[src/rtl/hi_lo_multiply_divide_unit_if.sv]
// Issue, direct-write and result signals between decode/execute and the HI/LO
// multiply/divide unit.
interface hi_lo_multiply_divide_unit_if;
  logic        start;
  logic [5:0]  funct;
  logic [31:0] operand_A;
  logic [31:0] operand_B;
  logic        HI_register_write;
  logic        LO_register_write;
  logic [31:0] write_data;
  logic [31:0] HI;
  logic [31:0] LO;
  logic        busy;
  logic        done;

  modport master (
    output start, funct, operand_A, operand_B,
    output HI_register_write, LO_register_write, write_data,
    input  HI, LO, busy, done
  );

  modport slave (
    input  start, funct, operand_A, operand_B,
    input  HI_register_write, LO_register_write, write_data,
    output HI, LO, busy, done
  );
endinterface

[src/rtl/hi_lo_multiply_divide_unit.sv]
// HI/LO owner: single-cycle mult/multu, 32-iteration restoring div/divu,
// MTHI/MTLO direct writes, and a registered busy/done pair for hazard logic.
module hi_lo_multiply_divide_unit (
  input  logic                          clk,
  input  logic                          reset,
  hi_lo_multiply_divide_unit_if.slave   bus
);

  localparam logic [5:0] F_MULT  = 6'b011000;
  localparam logic [5:0] F_MULTU = 6'b011001;
  localparam logic [5:0] F_DIV   = 6'b011010;
  localparam logic [5:0] F_DIVU  = 6'b011011;

  typedef enum logic [1:0] {IDLE, MULT, DIV, FIX} state_t;

  state_t      r_state;
  state_t      w_state_next;

  logic [31:0] r_hi;
  logic [31:0] r_lo;
  logic        r_busy;
  logic        r_done;
  logic [4:0]  r_count;
  logic        r_div0;
  logic        r_sign_a;
  logic        r_sign_b;

  // r_a holds the multiplicand, or the dividend shifting out as quotient shifts in
  logic [31:0] r_a;
  logic [31:0] r_b;
  logic [31:0] r_rem;

  logic        w_valid_funct;
  logic        w_is_div;
  logic        w_is_signed;
  logic        w_accept;
  logic [32:0] w_shift;
  logic [32:0] w_trial;
  logic        w_qbit;
  logic [31:0] w_rem_next;
  logic [63:0] w_prod;
  logic [63:0] w_prod_s;
  logic [31:0] w_quot;
  logic [31:0] w_remd;

  function automatic logic [31:0] f_abs32(input logic signed [31:0] v);
    logic signed [31:0] n;
    n = -v;
    return v[31] ? $unsigned(n) : $unsigned(v);
  endfunction

  function automatic logic [31:0] f_neg32(input logic [31:0] v);
    return ~v + 32'd1;
  endfunction

  function automatic logic [63:0] f_neg64(input logic [63:0] v);
    return ~v + 64'd1;
  endfunction

  assign w_valid_funct = (bus.funct == F_MULT) || (bus.funct == F_MULTU) ||
                         (bus.funct == F_DIV)  || (bus.funct == F_DIVU);
  assign w_is_div      = bus.funct[1];
  assign w_is_signed   = ~bus.funct[0];
  assign w_accept      = (r_state == IDLE) && bus.start && w_valid_funct;

  assign w_shift    = {r_rem, r_a[31]};
  assign w_trial    = w_shift - {1'b0, r_b};
  assign w_qbit     = ~w_trial[32];
  assign w_rem_next = w_qbit ? w_trial[31:0] : w_shift[31:0];

  assign w_prod   = {32'd0, r_a} * {32'd0, r_b};
  assign w_prod_s = (r_sign_a ^ r_sign_b) ? f_neg64(w_prod) : w_prod;

  // Truncation toward zero: remainder follows the dividend's sign
  assign w_quot = (r_sign_a ^ r_sign_b) ? f_neg32(r_a) : r_a;
  assign w_remd = r_sign_a ? f_neg32(r_rem) : r_rem;

  always_comb begin
    w_state_next = r_state;
    case (r_state)
      IDLE: begin
        if (w_accept) begin
          if (!w_is_div)                  w_state_next = MULT;
          else if (bus.operand_B == 32'd0) w_state_next = FIX;
          else                             w_state_next = DIV;
        end
      end
      MULT:    w_state_next = IDLE;
      DIV:     if (r_count == 5'd31) w_state_next = FIX;
      FIX:     w_state_next = IDLE;
      default: w_state_next = IDLE;
    endcase
  end

  always_ff @(posedge clk) begin
    if (reset) r_state <= IDLE;
    else       r_state <= w_state_next;
  end

  always_ff @(posedge clk) begin
    if (reset) begin
      r_busy   <= 1'b0;
      r_done   <= 1'b0;
      r_count  <= 5'd0;
      r_div0   <= 1'b0;
      r_sign_a <= 1'b0;
      r_sign_b <= 1'b0;
    end else begin
      r_busy <= (w_state_next != IDLE);
      r_done <= (r_state == MULT) || (r_state == FIX);
      if (w_accept) begin
        r_count  <= 5'd0;
        r_div0   <= w_is_div && (bus.operand_B == 32'd0);
        r_sign_a <= w_is_signed & bus.operand_A[31];
        r_sign_b <= w_is_signed & bus.operand_B[31];
      end else if (r_state == DIV) begin
        r_count <= r_count + 5'd1;
      end
    end
  end

  always_ff @(posedge clk) begin
    if (w_accept) begin
      r_a   <= w_is_signed ? f_abs32($signed(bus.operand_A)) : bus.operand_A;
      r_b   <= w_is_signed ? f_abs32($signed(bus.operand_B)) : bus.operand_B;
      r_rem <= 32'd0;
    end else if (r_state == DIV) begin
      r_rem <= w_rem_next;
      r_a   <= {r_a[30:0], w_qbit};
    end
  end

  // Direct writes only land when idle and no issue competes for the cycle
  always_ff @(posedge clk) begin
    if (reset) begin
      r_hi <= 32'd0;
      r_lo <= 32'd0;
    end else begin
      case (r_state)
        IDLE: begin
          if (!bus.start) begin
            if (bus.HI_register_write) r_hi <= bus.write_data;
            if (bus.LO_register_write) r_lo <= bus.write_data;
          end
        end
        MULT: {r_hi, r_lo} <= w_prod_s;
        FIX: begin
          if (!r_div0) begin
            r_lo <= w_quot;
            r_hi <= w_remd;
          end
        end
        default: ;
      endcase
    end
  end

  assign bus.HI   = r_hi;
  assign bus.LO   = r_lo;
  assign bus.busy = r_busy;
  assign bus.done = r_done;

endmodule

[src/flat_wrapper.sv]
// flat-port wrapper written by rule: the top's interface ports become plain ports
module hi_lo_multiply_divide_unit_flat 
  (clk, reset, bus_start, bus_funct, bus_operand_A, bus_operand_B, bus_HI_register_write, bus_LO_register_write, bus_write_data, bus_HI, bus_LO, bus_busy, bus_done);
  hi_lo_multiply_divide_unit_if bus_i ();
  input  logic clk;
  input  logic reset;
  input wire logic [$bits(bus_i.start)-1:0] bus_start;
  input wire logic [$bits(bus_i.funct)-1:0] bus_funct;
  input wire logic [$bits(bus_i.operand_A)-1:0] bus_operand_A;
  input wire logic [$bits(bus_i.operand_B)-1:0] bus_operand_B;
  input wire logic [$bits(bus_i.HI_register_write)-1:0] bus_HI_register_write;
  input wire logic [$bits(bus_i.LO_register_write)-1:0] bus_LO_register_write;
  input wire logic [$bits(bus_i.write_data)-1:0] bus_write_data;
  output wire logic [$bits(bus_i.HI)-1:0] bus_HI;
  output wire logic [$bits(bus_i.LO)-1:0] bus_LO;
  output wire logic [$bits(bus_i.busy)-1:0] bus_busy;
  output wire logic [$bits(bus_i.done)-1:0] bus_done;
  assign bus_i.start = bus_start;
  assign bus_i.funct = bus_funct;
  assign bus_i.operand_A = bus_operand_A;
  assign bus_i.operand_B = bus_operand_B;
  assign bus_i.HI_register_write = bus_HI_register_write;
  assign bus_i.LO_register_write = bus_LO_register_write;
  assign bus_i.write_data = bus_write_data;
  assign bus_HI = bus_i.HI;
  assign bus_LO = bus_i.LO;
  assign bus_busy = bus_i.busy;
  assign bus_done = bus_i.done;
  hi_lo_multiply_divide_unit u_core (.clk(clk), .reset(reset), .bus(bus_i));
endmodule
[config.mk]
export PLATFORM = asap7
export DESIGN_NAME = hi_lo_multiply_divide_unit_flat
export DESIGN_NICKNAME = d
export VERILOG_FILES = /design/src/rtl/hi_lo_multiply_divide_unit_if.sv /design/src/rtl/hi_lo_multiply_divide_unit.sv /design/src/flat_wrapper.sv
export SDC_FILE = /design/constraint.sdc
export NUM_CORES = 2
export LEC_CHECK = 0
export ABC_AREA = 1
export CORE_MARGIN = 0.5
export CORE_UTILIZATION = 35
export CORNER = TC
export CTS_BUF_LIST = BUFx16f_ASAP7_75t_R
export CTS_CLUSTER_DIAMETER = 30
export CTS_CLUSTER_SIZE = 8
export DETAILED_ROUTE_END_ITERATION = 16
export DONT_BUFFER_PORTS = 1
export PLACE_DENSITY = 0.55
export SLEW_MARGIN = 20
export SYNTH_ARGS = -nofsm -noshare
export SYNTH_HDL_FRONTEND = slang
export SYNTH_SLANG_ARGS = --single-unit
[constraint.sdc]
# times in ps, capacitances in fF
create_clock -name clk -period 1881 [get_ports clk]
set_input_delay 0 -clock clk [delete_from_list [all_inputs] [get_ports clk]]
set_output_delay 0 -clock clk [all_outputs]
set_load 2 [all_outputs]
==> results.sh <==
export IMPL_status="complete, no violations"
export IMPL_cpMaxStageDelayCell="DFFHQNx2"
export IMPL_globalplace_congestion=0.6436
export IMPL_hold_viol_final=0
export IMPL_fin_area_sq_um=737.9
export IMPL_multi_input_area_sq_um=541.5
export IMPL_tightest_slew_ps=256.7
export IMPL_ys_types=43
export IMPL_cts_buffer_depth=2
export IMPL_grt_ovfl_total=0
export IMPL_max_freq_mhz=754.9
export IMPL_hold_start="bus_operand_B[25]"
export IMPL_grt_max_degree=70
export IMPL_fp_row_count=165
export IMPL_fin_tns_setup_ps=0
export IMPL_grt_use_total_pct=11.84
export IMPL_vias=54870
export IMPL_cts_tree="built"
export IMPL_cp_max_fo=25
export IMPL_clk_pin_slew_worst_paths_ps=17
export IMPL_antenna_cells=0
export IMPL_criticalPathCategory="reg -> reg"
export IMPL_dpl_hpwl_mm=16.10
export IMPL_post_drt_wl_per_cell_um=2.741
export IMPL_io_buffers=0
export IMPL_root_buffer="BUFx16f"
export IMPL_slew_headroom_pct=19.78
export IMPL_r2r_cells=34
export IMPL_drtIter0Drc=1319
export IMPL_fillers=10272
export IMPL_synth_largest_area_cell="FAx1"
export IMPL_postCtsSetupBuffers=0
export IMPL_synth_top_flop_cell="DFFHQNx1"
export IMPL_grt_setup_unrepaired="no"
export IMPL_fp_coreArea_sq_um=1994
export IMPL_ctsHoldBuffers=416
export IMPL_synthTopCellsByArea="FAx1, NOR2x1, INVx1"
export IMPL_h_tree_depth=4
export IMPL_reg2reg_slack_ps=556
export IMPL_yosys_register_bits=172
export IMPL_fp_dieH_um=45.86
export IMPL_synth_seq_area_share_pct=7.122
export IMPL_yosysTopAreaCellShare_pct=25.65
export IMPL_clkLatencyLatePin_ps=70
export IMPL_r2r_end="u_core.bus.HI[19]$_SDFFE_PP0P_"
export IMPL_grt_pass1_wl_mm=30.40
export IMPL_slew_violations=0
export IMPL_syn_to_final_growth_pct=4.781
export IMPL_wirelength_mm=20.58
export IMPL_initial_utilization_pct=35.31
export IMPL_clock_skew_ps=10.36
export IMPL_synth_most_common_cell="INVx1"
export IMPL_synth_cell_area_sq_um=704.2
export IMPL_dr_pass1_iters=5
export IMPL_ys_warn_count=1
export IMPL_die_w_um=45.86
export IMPL_critPathRequiredTime_ps=1946
export IMPL_ant_nets=0
export IMPL_avgSynthCellArea_sq_um=0.1018
export IMPL_min_path_type="in -> reg"
export IMPL_syn_inst=6916
export IMPL_r2r_start="u_core.r_a[14]$_DFFE_PP_"
export IMPL_worst_setup_path_end_kind="register"
export IMPL_drc=0
export IMPL_holdPathEnd="u_core.r_b[25]$_DFFE_PP_"
export IMPL_cts_sinks=172
export IMPL_cts_buffers=17
export IMPL_io_pins=173
export IMPL_nets=8072
export IMPL_crit_arrival_ps=1390
export IMPL_ff_latch_area_sq_um=51.03
export IMPL_finalCritPeriodShare_pct=70.42
export IMPL_first_global_vias=50893
export IMPL_setup_violations=0
export IMPL_die_area_sq_um=2103
export IMPL_max_stage_delay_ps=92
export IMPL_critPathLaunchType="register"
export IMPL_min_period_ps=1325
export IMPL_ys_top_cells_by_count="INVx1, NOR2x1, FAx1, AO21x1, BUFx2"
export IMPL_syn_nets=7908
export IMPL_async_flop_share_pct=0
export IMPL_final_layout_size_suffix_gt1_share_pct=19.85
export IMPL_placed_cell_area_sq_um=697.9
export IMPL_hold_path_depth=5
export IMPL_max_cap_viol_count=0
export IMPL_via_per_inst=7.310
==> worst max path at each step <==
| stage | slack (ps) | cells after the start | from | to |
|---|---|---|---|---|
| global placement | 593 | 33 | u_core.r_b[2]$_DFFE_PP_ | u_core.bus.HI[31]$_SDFFE_PP0P_ |
| floorplan | 721 | 35 | u_core.r_a[2]$_DFFE_PP_ | u_core.bus.HI[18]$_SDFFE_PP0P_ |
| CTS | 569 | 34 | u_core.r_b[2]$_DFFE_PP_ | u_core.bus.HI[31]$_SDFFE_PP0P_ |
| finish | 556 | 34 | u_core.r_a[14]$_DFFE_PP_ | u_core.bus.HI[19]$_SDFFE_PP0P_ |
| detailed placement | 584 | 33 | u_core.r_b[2]$_DFFE_PP_ | u_core.bus.HI[31]$_SDFFE_PP0P_ |
| global route | 514 | 34 | u_core.r_a[3]$_DFFE_PP_ | u_core.bus.HI[19]$_SDFFE_PP0P_ |
==> registers in the layout, summed over array words and instances, names as in the netlist <==
register	count
u_core.r_b	32
u_core.r_state	2
u_core.r_sign_a	1
u_core.bus.done	1
u_core.r_div0	1
u_core.r_rem	32
u_core.bus.busy	1
u_core.bus.HI	32
u_core.r_a	32
u_core.r_sign_b	1
u_core.r_count	5
u_core.bus.LO	32
==> through the flow <==
step	instances	setup slack (ps)	util, %	hold slack, ps
final	7506	556.4	37.00	11.14
after global routing	7506	513.6	37.00	7.566
after CTS	7499	569.3	36.90	0.004684
after detailed placement	7051	584.4	34.99	6.084
after global placement	7051	593.3	34.99	5.431
after floorplan	6916	720.7	-	9.799
==> worst max-delay path: cells and delay by family (launching register included) <==
kind / cells / cell delay, ps
buffers and inverters: 10 / 301
AND/OR/NAND/NOR: 6 / 154
adder cells (fa/ha/maj): 8 / 426
flip-flops: 1 / 92
AO/OA/AOI/OAI: 8 / 224
XOR/XNOR: 2 / 90
==> routing by layer <==
metal	GRT usage [%]	vias to the layer above	wire, um
M1	-	18571	-
M2	28.01	31570	7330
M3	23.98	4355	10040
M4	3.832	350	2757
M5	1.624	24	399
M6	0.2139	0	51
M7	0	-	0
==> layout make-up <==
cell class / count / area share (%)
clock buffers: 18 / 0.7825
clock inverters: 14 / 0.2411
inverters: 1981 / 11.77
multi-input cells: 4411 / 73.38
flip-flops and latches: 172 / 6.916
well taps: 413 / 1.632
repair buffers: 497 / 5.282
==> placed cells by master (no fill, tap or decap), types with 3 or more instances in the layout <==
cell type / n
AND2x2: 286
AND3x1: 127
AND4x1: 9
AND5x1: 7
AO21x1: 402
AO221x1: 23
AO22x1: 7
AO32x1: 74
AOI21x1: 130
AOI221x1: 37
AOI22x1: 3
BUFx16f: 23
BUFx2: 415
BUFx3: 73
DFFHQNx1: 112
DFFHQNx2: 60
FAx1: 885
INVx1: 1973
INVx2: 8
INVx3: 4
INVx5: 4
INVx6: 4
NAND2x1: 254
NAND2x2: 4
NAND3x1: 33
NAND3x2: 5
NOR2x1: 1341
NOR2x2: 7
NOR3x1: 15
OA211x2: 21
OA21x2: 81
OAI21x1: 118
OAI22x1: 19
OR2x2: 26
OR3x1: 100
OR4x1: 9
XNOR2x2: 72
XOR2x2: 305
==> kinds of logic (layout without fill, tap and decap cells) <==
family	count (synthesis)	in the layout	share of synthesized area (%)
flip-flops	172	172	7.122
adder cells (fa/ha/maj)	886	886	25.67
XOR/XNOR	380	380	8.660
AND/OR/NAND/NOR	2226	2226	28.49
buffers and inverters	2333	2510	15.99
AO/OA/AOI/OAI	919	919	14.07
Power is left out: the tool's default activity adds up to more than one toggle a clock period on the data nets, which glitch-free logic cannot reach.
